==> src/rtl/wb_shared_bus_if.sv <==
// Wishbone shared-bus signal bundle: packed per-master request/response vectors
// and the shared/per-slave fan-out toward peripherals.
interface wb_shared_bus_if #(
    parameter int NUM_MASTERS = 4,
    parameter int NUM_SLAVES  = 4,
    parameter int ADR_WIDTH   = 32,
    parameter int DAT_WIDTH   = 32
);
    logic [NUM_MASTERS*ADR_WIDTH-1:0]     m_adr_i;
    logic [NUM_MASTERS*DAT_WIDTH-1:0]     m_dat_i;
    logic [NUM_MASTERS*DAT_WIDTH/8-1:0]   m_sel_i;
    logic [NUM_MASTERS-1:0]               m_we_i;
    logic [NUM_MASTERS-1:0]               m_cyc_i;
    logic [NUM_MASTERS-1:0]               m_stb_i;
    logic [DAT_WIDTH-1:0]                 m_dat_o;
    logic [NUM_MASTERS-1:0]               m_ack_o;
    logic [NUM_MASTERS-1:0]               m_err_o;
    logic [NUM_MASTERS-1:0]               m_rty_o;

    logic [ADR_WIDTH-1:0]                 s_adr_o;
    logic [DAT_WIDTH-1:0]                 s_dat_o;
    logic [DAT_WIDTH/8-1:0]               s_sel_o;
    logic                                 s_we_o;
    logic [NUM_SLAVES-1:0]                s_cyc_o;
    logic [NUM_SLAVES-1:0]                s_stb_o;
    logic [NUM_SLAVES*DAT_WIDTH-1:0]      s_dat_i;
    logic [NUM_SLAVES-1:0]                s_ack_i;
    logic [NUM_SLAVES-1:0]                s_err_i;
    logic [NUM_SLAVES-1:0]                s_rty_i;

    modport master (
        output m_adr_i, m_dat_i, m_sel_i, m_we_i, m_cyc_i, m_stb_i,
        input  m_dat_o, m_ack_o, m_err_o, m_rty_o
    );

    modport slave (
        input  s_adr_o, s_dat_o, s_sel_o, s_we_o, s_cyc_o, s_stb_o,
        output s_dat_i, s_ack_i, s_err_i, s_rty_i
    );

    modport fabric (
        input  m_adr_i, m_dat_i, m_sel_i, m_we_i, m_cyc_i, m_stb_i,
        output m_dat_o, m_ack_o, m_err_o, m_rty_o,
        output s_adr_o, s_dat_o, s_sel_o, s_we_o, s_cyc_o, s_stb_o,
        input  s_dat_i, s_ack_i, s_err_i, s_rty_i
    );
endinterface

==> src/rtl/wb_shared_bus.sv <==
// Round-robin Wishbone shared bus with top-bits address decode and bus errors.
// Define WB_XBAR_TIMEOUT_EN to add the unanswered-strobe timeout to ERR.
//
// state | meaning
// IDLE  | no grant; pick next requester after "last"
// BUSY  | grant held; granted master routed to decoded slave
// ERR   | one-cycle m_err_o to granted master; no slave strobe
module wb_shared_bus #(
    parameter int NUM_MASTERS = 4,
    parameter int NUM_SLAVES  = 4,
    parameter int ADR_WIDTH   = 32,
    parameter int DAT_WIDTH   = 32,
    parameter int DEC_WIDTH   = 4,
    parameter logic [NUM_SLAVES*DEC_WIDTH-1:0] SLAVE_BASES = '0,
    parameter int TIMEOUT     = 255
) (
    input  logic                   clk,
    input  logic                   reset_n,
    wb_shared_bus_if.fabric        bus,
    output logic [NUM_MASTERS-1:0] gnt_o
);
    localparam int MW    = (NUM_MASTERS > 1) ? $clog2(NUM_MASTERS) : 1;
    localparam int SW    = (NUM_SLAVES > 1) ? $clog2(NUM_SLAVES) : 1;
    localparam int SEL_W = DAT_WIDTH / 8;

    typedef enum logic [1:0] {IDLE, BUSY, ERR} state_t;

    state_t                 state_q, state_d;
    logic [MW-1:0]          gidx_q, last_q, win_idx, cand;
    logic                   win_found, granted;
    logic                   g_cyc, g_stb, s_match, r_ack, r_err, r_rty, to_hit;
    logic [ADR_WIDTH-1:0]   g_adr;
    logic [SW-1:0]          sidx;
    logic [NUM_SLAVES-1:0]  hit, s_cyc, s_stb;
    logic [NUM_MASTERS-1:0] m_ack, m_err, m_rty;

    logic [ADR_WIDTH-1:0]   m_adr [NUM_MASTERS];
    logic [DAT_WIDTH-1:0]   m_dat [NUM_MASTERS];
    logic [SEL_W-1:0]       m_sel [NUM_MASTERS];
    logic [DAT_WIDTH-1:0]   s_dat [NUM_SLAVES];

    if (TIMEOUT < 1 || TIMEOUT > 255) begin : g_timeout_out_of_range
        logic timeout_parameter_must_be_1_to_255;
    end

    for (genvar m = 0; m < NUM_MASTERS; m++) begin : g_mst
        assign m_adr[m] = bus.m_adr_i[m*ADR_WIDTH +: ADR_WIDTH];
        assign m_dat[m] = bus.m_dat_i[m*DAT_WIDTH +: DAT_WIDTH];
        assign m_sel[m] = bus.m_sel_i[m*SEL_W +: SEL_W];
    end

    for (genvar s = 0; s < NUM_SLAVES; s++) begin : g_slv
        assign s_dat[s] = bus.s_dat_i[s*DAT_WIDTH +: DAT_WIDTH];
        assign hit[s]   = (g_adr[ADR_WIDTH-1 -: DEC_WIDTH] == SLAVE_BASES[s*DEC_WIDTH +: DEC_WIDTH]);
    end

    assign granted = |gnt_o;
    assign g_adr   = granted ? m_adr[gidx_q] : '0;
    assign g_cyc   = granted & bus.m_cyc_i[gidx_q];
    assign g_stb   = g_cyc & bus.m_stb_i[gidx_q];

    // Search last+1, last+2, ... so the previous owner goes to the back of the line.
    always_comb begin
        win_found = 1'b0;
        win_idx   = '0;
        cand      = '0;
        for (int k = 1; k <= NUM_MASTERS; k++) begin
            cand = MW'((int'(last_q) + k) % NUM_MASTERS);
            if (!win_found && bus.m_cyc_i[cand]) begin
                win_found = 1'b1;
                win_idx   = cand;
            end
        end
    end

    // Descending scan so the lowest matching slave index is the one left standing.
    always_comb begin
        s_match = 1'b0;
        sidx    = '0;
        for (int i = NUM_SLAVES - 1; i >= 0; i--) begin
            if (hit[i]) begin
                s_match = 1'b1;
                sidx    = SW'(i);
            end
        end
    end

    assign r_ack = s_match & bus.s_ack_i[sidx];
    assign r_err = s_match & bus.s_err_i[sidx];
    assign r_rty = s_match & bus.s_rty_i[sidx];

`ifdef WB_XBAR_TIMEOUT_EN
    logic [7:0] to_cnt;

    assign to_hit = g_stb && s_match && !(r_ack || r_err || r_rty) && (to_cnt == 8'(TIMEOUT - 1));

    always_ff @(posedge clk) begin
        if (!reset_n) begin
            to_cnt <= '0;
        end else if (state_q != BUSY || !g_stb || !s_match || r_ack || r_err || r_rty) begin
            to_cnt <= '0;
        end else begin
            to_cnt <= to_cnt + 8'd1;
        end
    end
`else
    assign to_hit = 1'b0;
`endif

    always_comb begin
        state_d = state_q;
        s_cyc   = '0;
        s_stb   = '0;
        m_ack   = '0;
        m_err   = '0;
        m_rty   = '0;
        unique case (state_q)
            IDLE: begin
                if (win_found) state_d = BUSY;
            end
            BUSY: begin
                if (s_match) begin
                    s_cyc[sidx] = g_cyc;
                    s_stb[sidx] = g_stb;
                end
                if (g_stb) begin
                    m_ack[gidx_q] = r_ack;
                    m_err[gidx_q] = r_err;
                    m_rty[gidx_q] = r_rty;
                end
                if (!g_cyc)                 state_d = IDLE;
                else if (g_stb && !s_match) state_d = ERR;
                else if (to_hit)            state_d = ERR;
            end
            ERR: begin
                if (s_match) s_cyc[sidx] = g_cyc;
                m_err[gidx_q] = 1'b1;
                state_d       = BUSY;
            end
            default: state_d = IDLE;
        endcase
    end

    always_ff @(posedge clk) begin
        if (!reset_n) begin
            state_q <= IDLE;
            gnt_o   <= '0;
            gidx_q  <= '0;
            last_q  <= MW'(NUM_MASTERS - 1);
        end else begin
            state_q <= state_d;
            if (state_q == IDLE && win_found) begin
                gnt_o  <= NUM_MASTERS'(1) << win_idx;
                gidx_q <= win_idx;
            end else if (state_q == BUSY && !g_cyc) begin
                gnt_o  <= '0;
                last_q <= gidx_q;
            end
        end
    end

    assign bus.s_adr_o = g_adr;
    assign bus.s_dat_o = granted ? m_dat[gidx_q] : '0;
    assign bus.s_sel_o = granted ? m_sel[gidx_q] : '0;
    assign bus.s_we_o  = granted & bus.m_we_i[gidx_q];
    assign bus.s_cyc_o = s_cyc;
    assign bus.s_stb_o = s_stb;
    assign bus.m_dat_o = (granted && s_match) ? s_dat[sidx] : '0;
    assign bus.m_ack_o = m_ack;
    assign bus.m_err_o = m_err;
    assign bus.m_rty_o = m_rty;
endmodule
==> src/flat_wrapper.sv <==
// flat-port wrapper written by rule: the top's interface ports become plain ports
module wb_shared_bus_flat 
#(
    parameter int NUM_MASTERS = 4,
    parameter int NUM_SLAVES  = 4,
    parameter int ADR_WIDTH   = 32,
    parameter int DAT_WIDTH   = 32,
    parameter int DEC_WIDTH   = 4,
    parameter logic [NUM_SLAVES*DEC_WIDTH-1:0] SLAVE_BASES = '0,
    parameter int TIMEOUT     = 255
)
  (clk, reset_n, gnt_o, bus_m_adr_i, bus_m_dat_i, bus_m_sel_i, bus_m_we_i, bus_m_cyc_i, bus_m_stb_i, bus_m_dat_o, bus_m_ack_o, bus_m_err_o, bus_m_rty_o, bus_s_adr_o, bus_s_dat_o, bus_s_sel_o, bus_s_we_o, bus_s_cyc_o, bus_s_stb_o, bus_s_dat_i, bus_s_ack_i, bus_s_err_i, bus_s_rty_i);
  wb_shared_bus_if #(.NUM_MASTERS(NUM_MASTERS), .NUM_SLAVES(NUM_SLAVES), .ADR_WIDTH(ADR_WIDTH), .DAT_WIDTH(DAT_WIDTH)) bus_i ();
  input  logic clk;
  input  logic reset_n;
  output logic [NUM_MASTERS-1:0] gnt_o;
  input wire logic [$bits(bus_i.m_adr_i)-1:0] bus_m_adr_i;
  input wire logic [$bits(bus_i.m_dat_i)-1:0] bus_m_dat_i;
  input wire logic [$bits(bus_i.m_sel_i)-1:0] bus_m_sel_i;
  input wire logic [$bits(bus_i.m_we_i)-1:0] bus_m_we_i;
  input wire logic [$bits(bus_i.m_cyc_i)-1:0] bus_m_cyc_i;
  input wire logic [$bits(bus_i.m_stb_i)-1:0] bus_m_stb_i;
  output wire logic [$bits(bus_i.m_dat_o)-1:0] bus_m_dat_o;
  output wire logic [$bits(bus_i.m_ack_o)-1:0] bus_m_ack_o;
  output wire logic [$bits(bus_i.m_err_o)-1:0] bus_m_err_o;
  output wire logic [$bits(bus_i.m_rty_o)-1:0] bus_m_rty_o;
  output wire logic [$bits(bus_i.s_adr_o)-1:0] bus_s_adr_o;
  output wire logic [$bits(bus_i.s_dat_o)-1:0] bus_s_dat_o;
  output wire logic [$bits(bus_i.s_sel_o)-1:0] bus_s_sel_o;
  output wire logic [$bits(bus_i.s_we_o)-1:0] bus_s_we_o;
  output wire logic [$bits(bus_i.s_cyc_o)-1:0] bus_s_cyc_o;
  output wire logic [$bits(bus_i.s_stb_o)-1:0] bus_s_stb_o;
  input wire logic [$bits(bus_i.s_dat_i)-1:0] bus_s_dat_i;
  input wire logic [$bits(bus_i.s_ack_i)-1:0] bus_s_ack_i;
  input wire logic [$bits(bus_i.s_err_i)-1:0] bus_s_err_i;
  input wire logic [$bits(bus_i.s_rty_i)-1:0] bus_s_rty_i;
  assign bus_i.m_adr_i = bus_m_adr_i;
  assign bus_i.m_dat_i = bus_m_dat_i;
  assign bus_i.m_sel_i = bus_m_sel_i;
  assign bus_i.m_we_i = bus_m_we_i;
  assign bus_i.m_cyc_i = bus_m_cyc_i;
  assign bus_i.m_stb_i = bus_m_stb_i;
  assign bus_m_dat_o = bus_i.m_dat_o;
  assign bus_m_ack_o = bus_i.m_ack_o;
  assign bus_m_err_o = bus_i.m_err_o;
  assign bus_m_rty_o = bus_i.m_rty_o;
  assign bus_s_adr_o = bus_i.s_adr_o;
  assign bus_s_dat_o = bus_i.s_dat_o;
  assign bus_s_sel_o = bus_i.s_sel_o;
  assign bus_s_we_o = bus_i.s_we_o;
  assign bus_s_cyc_o = bus_i.s_cyc_o;
  assign bus_s_stb_o = bus_i.s_stb_o;
  assign bus_i.s_dat_i = bus_s_dat_i;
  assign bus_i.s_ack_i = bus_s_ack_i;
  assign bus_i.s_err_i = bus_s_err_i;
  assign bus_i.s_rty_i = bus_s_rty_i;
  wb_shared_bus #(.NUM_MASTERS(NUM_MASTERS), .NUM_SLAVES(NUM_SLAVES), .ADR_WIDTH(ADR_WIDTH), .DAT_WIDTH(DAT_WIDTH), .DEC_WIDTH(DEC_WIDTH), .SLAVE_BASES(SLAVE_BASES), .TIMEOUT(TIMEOUT)) u_core (.clk(clk), .reset_n(reset_n), .bus(bus_i), .gnt_o(gnt_o));
endmodule
==> config.mk <==
export PLATFORM = ihp-sg13g2
export DESIGN_NAME = wb_shared_bus_flat
export DESIGN_NICKNAME = d
export VERILOG_FILES = /design/src/rtl/wb_shared_bus_if.sv /design/src/rtl/wb_shared_bus.sv /design/src/flat_wrapper.sv
export SDC_FILE = /design/constraint.sdc
export NUM_CORES = 1
export LEC_CHECK = 0
export BUFFER_PORTS_ARGS = -buffer_cell sg13g2_buf_2
export CORE_MARGIN = 30
export CORE_UTILIZATION = 32
export CTS_CLUSTER_SIZE = 8
export DETAILED_ROUTE_END_ITERATION = 8
export PLACE_DENSITY = 0.9
export SLEW_MARGIN = 0
export SYNTH_ARGS = -nofsm -noshare
export SYNTH_HDL_FRONTEND = slang
export SYNTH_SLANG_ARGS = --single-unit
export TNS_END_PERCENT = 100
==> constraint.sdc <==
create_clock -name clk -period 1.8 [get_ports clk]
set_input_delay 0.36 -clock clk [delete_from_list [all_inputs] [get_ports clk]]
set_output_delay 0.36 -clock clk [all_outputs]
set_load 0.01 [all_outputs]
# Word-level counts from Yosys, hierarchy flattened
# Index checks and enable logic that the tools add are counted.
# classes
eq_ne,4
reduce_logical,20
order_cmp,7
n_addsub,4
n_mul,0
n_mux,54
div,0
bitwise,11
shifts,1
# op_table
operator,count
$mux W32,7
$bmux W32 S2,2
$mux W4,12
$lt A2 B3 Y1 const B,5
$mux W1,15
$bmux W1 S2,7
$mux W2,7
$and A4 B4 Y4,3
$bmux W4 S2,1
$logic_and A1 B1 Y1,8
$pmux W4 S2,1
$and A1 B1 Y1,6
$pmux W2 S3,1
$logic_not A1 Y1,5
$add A2 B1 Y2 const B,2
$add A2 B2 Y2 const B,2
$logic_not A4 Y1,1
$reduce_and A2 Y1,2
$reduce_or A4 Y1,1
$shl A1 B2 Y4 const A,1
$ge A3 B3 Y1 const B,1
$ne A3 B3 Y1 const B,1
$not A2 Y3,1
$demux W1 S2,1
8 further kinds,8
# word_totals
mem_bits_ro,0
output_inout_bits,125
ram_bits,0
regBits,10
mem_count,0
latch_bits,0
in_bits,426
elab_cells,105

# Longest topological paths before layout
# Gate-level depths: netlist of run 1.
# depth
depth_word,16
depth_mapped,7
ltp_nobuf,5

# Least setup slack after synthesis of run 1
# Ideal clock, no wire load.
# synth_path
path_kind,input to output
start,input bus_m_adr_i[126]
end,output bus_m_err_o[3]
required_time_ns,1.440
path_stages,5
setup_slack_ns,0.280
arrival_ns,1.160
cell_sequence,mux4_1 > or4_1 > nor2_2 > a22oi_1 > nor2_1
# synth_via
elab_chain_cells,10
# synth_lines
item,line_no,source
from (decl),flat_wrapper.sv:17,input wire logic [$bits(bus_i.m_adr_i)-1:0] bus_m_adr_i;
$bmux W32 S2,wb_shared_bus.sv:58,assign g_adr = granted ? m_adr[gidx_q] : '0;
$mux W32 (implied by the code) (2 in series),wb_shared_bus.sv:58,
$mux W32,wb_shared_bus.sv:58,
$logic_not A4 Y1,wb_shared_bus.sv:54,assign hit[s] = (g_adr[ADR_WIDTH-1 -: DEC_WIDTH] == SLAVE_BASES[s*DEC_WIDTH +: DEC_WIDTH]);
$mux W1,wb_shared_bus.sv:81,if (hit[i]) begin
$and A1 B1 Y1,wb_shared_bus.sv:89,assign r_err = s_match & bus.s_err_i[sidx];
$and A4 B4 Y4 (no line),--,
$mux W4,wb_shared_bus.sv:126,if (g_stb) begin
$pmux W4 S2,wb_shared_bus.sv:117,unique case (state_q)
to (decl),flat_wrapper.sv:25,output wire logic [$bits(bus_i.m_err_o)-1:0] bus_m_err_o;
# No other way between the ends. The select of a mux whose other input is x is not followed.

# Worst setup path after layout of run 1
# layout_path
start,register u_core.gidx_q[1]
end,output bus_m_dat_o[17]
# layout_via
elab_chain_cells,9
# layout_lines
item,line_no,source
from (decl),wb_shared_bus.sv:29,"logic [MW-1:0] gidx_q, last_q, win_idx, cand;"
from (signal assigned),wb_shared_bus.sv:154,gidx_q <= win_idx;
$not A2 Y3 (implied by the code),wb_shared_bus.sv:58,
$bmux W32 S2,wb_shared_bus.sv:58,
$mux W32 (implied by the code) (2 in series),wb_shared_bus.sv:58,
$mux W32,wb_shared_bus.sv:58,
$logic_not A4 Y1,wb_shared_bus.sv:54,
$mux W1,wb_shared_bus.sv:81,
$logic_and A1 B1 Y1,wb_shared_bus.sv:168,assign bus.m_dat_o = (granted && s_match) ? s_dat[sidx] : '0;
$mux W32,wb_shared_bus.sv:168,
to (decl),flat_wrapper.sv:23,output wire logic [$bits(bus_i.m_dat_o)-1:0] bus_m_dat_o;
# No other way between the ends. The select of a mux whose other input is x is not followed.

==> flow_summary.json, run 1 <==
{
  "outcome": "complete, but fails checks",
  "violations": "setup timing",
  "cts.sinks": 10,
  "synth_xor_area_frac": 0.00275,
  "htree_levels": 1,
  "place_area_sq_um": 9380,
  "arrival_ps": 1480,
  "period_share": 1.02,
  "path_class": "reg2out",
  "hold_ws_ps": 311,
  "ys_types": 31,
  "first_global_vias": 4409,
  "num_io_pins": 551,
  "grt_overflow_total": 0,
  "critPathRequiredTime_ps": 1440,
  "start_kind": "flop",
  "io_buffer_count": 439,
  "synthTopCellsByArea": "mux4_1, and2_1, dfrbpq_1, buf_1, buf_2",
  "maxCapViolations": 0,
  "antennaDiodeCount": 0,
  "drive_gt1_frac": 0.618,
  "wl_microns": 35100,
  "synth_seq_cells": 10,
  "ant_nets": 0,
  "hpwl_microns": 32300,
  "hold_buffers": 0,
  "yosysMostFrequentCell": "and2_1",
  "design.core.area_sq_um": 16000,
  "synth_compound_area_frac": 0.0370,
  "synthSimpleGateAreaFrac": 0.270,
  "fanout_violations": 0,
  "syn2layout_area_growth_pct": 83.0,
  "fillers": 818,
  "synth_comb_area_leader": "multiplexers",
  "grt_usage": 0.123,
  "final-setup-viol-count": 36,
  "maxSlewViolCount": 0,
  "slew_headroom": 0.879,
  "synth_ff_type": "dfrbpq_1",
  "rows": 33,
  "ir_drop_mv": 2.37,
  "grt_max_degree": 9,
  "hold_class": "reg2reg",
  "start_util": 0.331,
  "cts_buffer_depth": 2,
  "cts_buffers": 3,
  "viasPerCell": 5.52,
  "clock.fmax_mhz": 543,
  "synth_common_cells": "and2_1, mux4_1, buf_1, nor2_1",
  "p_leak_nw": 488,
  "place_ws_ps": -20.9,
  "clk_pin_slew_ps": 40,
  "layout_setup_ws_ps": -41.6,
  "cts_tree": "done",
  "drt_iter0_drc": 388,
  "synth_area_leader_cell": "mux4_1",
  "critPathCaptureType": "primary output",
  "synth_area_per_cell_sq_um": 17.2,
  "rsz0062_at_grt": "true",
  "cts-root-buf": "buf_4",
  "worstPathMaxFanout": 7,
  "die_x_microns": 189,
  "nWellTaps": 0,
  "finalHoldViolations": 0,
  "drc": 0,
  "grt_pass1_wl_microns": 45100,
  "nets": 1210,
  "die-area_sq_um": 35500,
  "syn_area_sq_um": 5290,
  "first_pass_iters": 5,
  "placed_cells": 769,
  "antenna_found_initial": 0,
  "wire_per_inst_microns": 44.9,
  "routed-via-count": 4315,
  "design_area_sq_um": 9680,
  "fin_util": 0.605,
  "fin_crit_ps": 1840,
  "worst_pin_slew_ps": 303,
  "die_h_microns": 189,
  "synthMuxAreaShare": 0.515,
  "clock_skew_ps": 0.951,
  "insertion_delay_ps": 170,
  "power_mw": 2.05,
  "power.density_nw_per_um2": 211,
  "layoutNonFillerInstCount": 782,
  "synthDominantCellAreaShare": 0.512,
  "syn-instance-count": 307,
  "place.gp.congestion": 0.724,
  "yosys_warnings": 1,
  "setup_tns_ps": -963,
  "ys_seq_area_frac": 0.0927
}
## cells in the final DEF, fill, tap and decap left out, types with 5 or more instances in the layout
| master | netlist | layout |
|---|---|---|
| tielo | 1 | 6 |
| mux4_1 | 71 | 71 |
| nor2_2 | 1 | 7 |
| tiehi | 1 | 10 |
| a21oi_1 | 9 | 9 |
| buf_4 | 0 | 6 |
| buf_1 | 25 | 34 |
| buf_2 | 10 | 452 |
| buf_8 | 3 | 8 |
| nand2_1 | 8 | 8 |
| nor2_1 | 12 | 6 |
| and2_1 | 104 | 103 |
| dfrbpq_1 | 10 | 8 |
| nand2b_1 | 7 | 7 |
| nor2b_1 | 6 | 5 |
| nand3_1 | 7 | 7 |
| inv_1 | 6 | 6 |
## where the power goes
| group | total, mW | switching (mW) | internal [mW] |
|---|---|---|---|
| sequential | 0.342 | 0.0146 | 0.327 |
| combinational | 1.60 | 0.670 | 0.927 |
| clock | 0.107 | 0.0458 | 0.0610 |
## flip-flops by register name, indices dropped and copies added, names as in the netlist
register        flops
u_core.last_q       2
u_core.gnt_o        4
u_core.state_q      2
u_core.gidx_q       2
## critical path: stages (launching register included)
cell and delay [ps]:
dfrbpq_2 200, buf_8 90, mux4_1 260, or4_1 250, buf_1 100, nor2b_2 60
buf_8 100, buf_8 80, and2_1 90, buf_2 90
## kinds of logic after synthesis
logic type,count (synthesis)
xor gates and xnor gates,1
muxes,72
DFF,10
and+or+nand+nor,158
other,2
buffers and inverters,45
AOI/OAI and AO/OA,19
## timing repair
action                                 CTS  global route
setup endpoints to repair               67            61
pin swaps                                3            24
cloned                                   0             0
endpoints found under the hold margin    0             0
setup buffers                            5             8
resized for setup                       21            18
## metal layers
metal / GRT usage / vias up / routed length [microns]
Metal5: 0 / - / 0
Metal4: 0.00222 / 0 / 1200
Metal3: 0.221 / 180 / 17700
Metal2: 0.275 / 1979 / 16200
Metal1: - / 2156 / -
## final timing paths
path                       endpoint             start  depth (start not counted)  slack (ps)
hold reg to reg     u_core.gnt_o[3]   u_core.gnt_o[3]                          2         310
setup reg to reg  u_core.state_q[0]  u_core.gidx_q[1]                          9         360
hold / removal      u_core.gnt_o[3]   u_core.gnt_o[3]                          2         310
setup / recovery    bus_m_dat_o[17]  u_core.gidx_q[1]                          9         -40
## layout make-up
| type | count | area (sq um) | area share |
|---|---|---|---|
| Clock buffer | 3 | 43.5 | 0.00450 |
| Inverter | 6 | 32.7 | 0.00338 |
| Multi-Input combinational cell | 250 | 4410 | 0.456 |
| Sequential cell | 10 | 494 | 0.0510 |
| Tie cell | 16 | 116 | 0.0120 |
| Timing Repair Buffer | 497 | 4580 | 0.473 |
(Power assumes the default switching activity.)
==> run 2: changes to the inputs <==
RECOVER_POWER = 25   (was unset)
==> run 2 against run 1 <==
- the run still ends with setup timing unresolved
- utilization down 0.057 points
- power down 0.13%
- design area hardly changed
- non-clock buffer count unchanged
- register-to-register slack barely moved
- largest cell class unchanged
- largest power group unchanged
==> flow_summary.json, run 2 (same netlist as run 1, synthesis figures left out) <==
{
  "outcome": "complete, but fails checks",
  "violations": "setup timing",
  "io_buffer_count": 439,
  "place.gp.congestion": 0.724,
  "ant_nets": 0,
  "maxSlewViolCount": 0,
  "p_leak_nw": 487,
  "largest_reg_flops": 4,
  "ir_drop_mv": 2.37,
  "cts-root-buf": "buf_4",
  "insertion_delay_ps": 170,
  "worstPathMaxFanout": 7,
  "fillers": 821,
  "num_io_pins": 551,
  "antennaDiodeCount": 0,
  "cts_tree": "done",
  "viasPerCell": 5.52,
  "first_pass_iters": 5,
  "slew_headroom": 0.881,
  "die_h_microns": 189,
  "start_kind": "flop",
  "cts_buffers": 3,
  "finalHoldViolations": 0,
  "arrival_ps": 1480,
  "first_global_vias": 4409,
  "nWellTaps": 0,
  "htree_levels": 1,
  "drive_gt1_frac": 0.611,
  "final_cell_mix": "buf_2, and2_1, mux4_1",
  "fanout_violations": 0,
  "grt_pass1_wl_microns": 45100,
  "period_share": 1.02,
  "path_class": "reg2out",
  "multi_input_area_sq_um": 4410,
  "wl_microns": 35100,
  "routed-via-count": 4319,
  "clk_pin_slew_ps": 40,
  "fin_util": 0.605,
  "grt_overflow_total": 0,
  "hpwl_microns": 32300,
  "layout_setup_ws_ps": -42.1,
  "maxCapViolations": 0,
  "design.core.area_sq_um": 16000,
  "clock_skew_ps": 0.936,
  "critPathCaptureType": "primary output",
  "grt_max_degree": 9,
  "power.density_nw_per_um2": 211,
  "cts.sinks": 10,
  "final-setup-viol-count": 34,
  "die_x_microns": 189,
  "syn2layout_area_growth_pct": 82.8,
  "regArea_sq_um": 494,
  "cts_buffer_depth": 2,
  "nets": 1210,
  "antenna_found_initial": 0,
  "hold_ws_ps": 313,
  "placed_cells": 769,
  "grt_usage": 0.123,
  "clock.fmax_mhz": 543,
  "hold_class": "reg2reg",
  "worst_pin_slew_ps": 299,
  "regMostFlops": "u_core.gnt_o",
  "fin_crit_ps": 1840,
  "wire_per_inst_microns": 44.8,
  "rsz0062_at_grt": "true",
  "start_util": 0.331,
  "layoutNonFillerInstCount": 782,
  "rows": 33,
  "die-area_sq_um": 35500,
  "mostFrequentLayoutCell": "buf_2",
  "critPathRequiredTime_ps": 1440,
  "drt_iter0_drc": 378,
  "drc": 0
}
==> run 2: cell count changes in the layout (fill, tap and decap cells not counted) <==
cell	previous run	this run
buf_1	34	39
buf_2	452	447
==> run 2: per-stage QoR <==
stage | cell area (sq um) | setup WS, ps | setup TNS, ps | power [mW]
after detailed placement | 9380 | -20.9 | -149 | 1.89
after global placement | 9380 | 7.42 | 0 | 1.86
after CTS | 9570 | -11.6 | -11.6 | 2.03
after global routing | 9670 | -126 | -3880 | 2.14
final | 9670 | -42.1 | -788 | 2.04
after floorplan | 5390 | 280 | 0 | 1.25
==> run 2: final timing paths <==
path | from | endpoint | slack [ps] | cells past startpoint
worst max register to register | u_core.gidx_q[1] | u_core.state_q[0] | 360 | 9
worst min register to register | u_core.gnt_o[3] | u_core.gnt_o[3] | 310 | 2
worst max-delay path | u_core.gidx_q[1] | bus_m_dat_o[1] | -40 | 9
worst min-delay path | u_core.gnt_o[3] | u_core.gnt_o[3] | 310 | 2
==> run 2: worst max-delay path: stages (launching register included) <==
cell and delay, ps:
dfrbpq_2 200, buf_8 90, mux4_1 250, or4_1 250
buf_1 100, nor2b_2 60, buf_8 100, buf_8 80
and2_1 90, buf_2 90
==> run 2: cell type report <==
| class | instances | share of cell area |
|---|---|---|
| clock buffers | 3 | 0.00450 |
| inverters | 6 | 0.00338 |
| multi-input cells | 250 | 0.456 |
| flip-flops and latches | 10 | 0.0511 |
| tie cells | 16 | 0.0120 |
| repair buffers | 497 | 0.473 |
==> run 2: where the power goes <==
part / internal [mW] / switching, mW
Combinational: 0.925 / 0.670
Sequential: 0.327 / 0.0142
Clock: 0.0610 / 0.0457
==> run 2: metal layers <==
layer   wire (microns)  share of wire  global-route usage
Metal5              20        0.00057                   0
Metal3           17600           0.50               0.221
Metal4            1280          0.036             0.00222
Metal2           16100           0.46               0.275
==> run 2: what timing repair did <==
item | in CTS | in global routing
hold buffers | 0 | 0
pin swaps | 3 | 24
endpoints found under the setup margin | 67 | 61
setup buffers | 5 | 8
resized for setup | 21 | 18
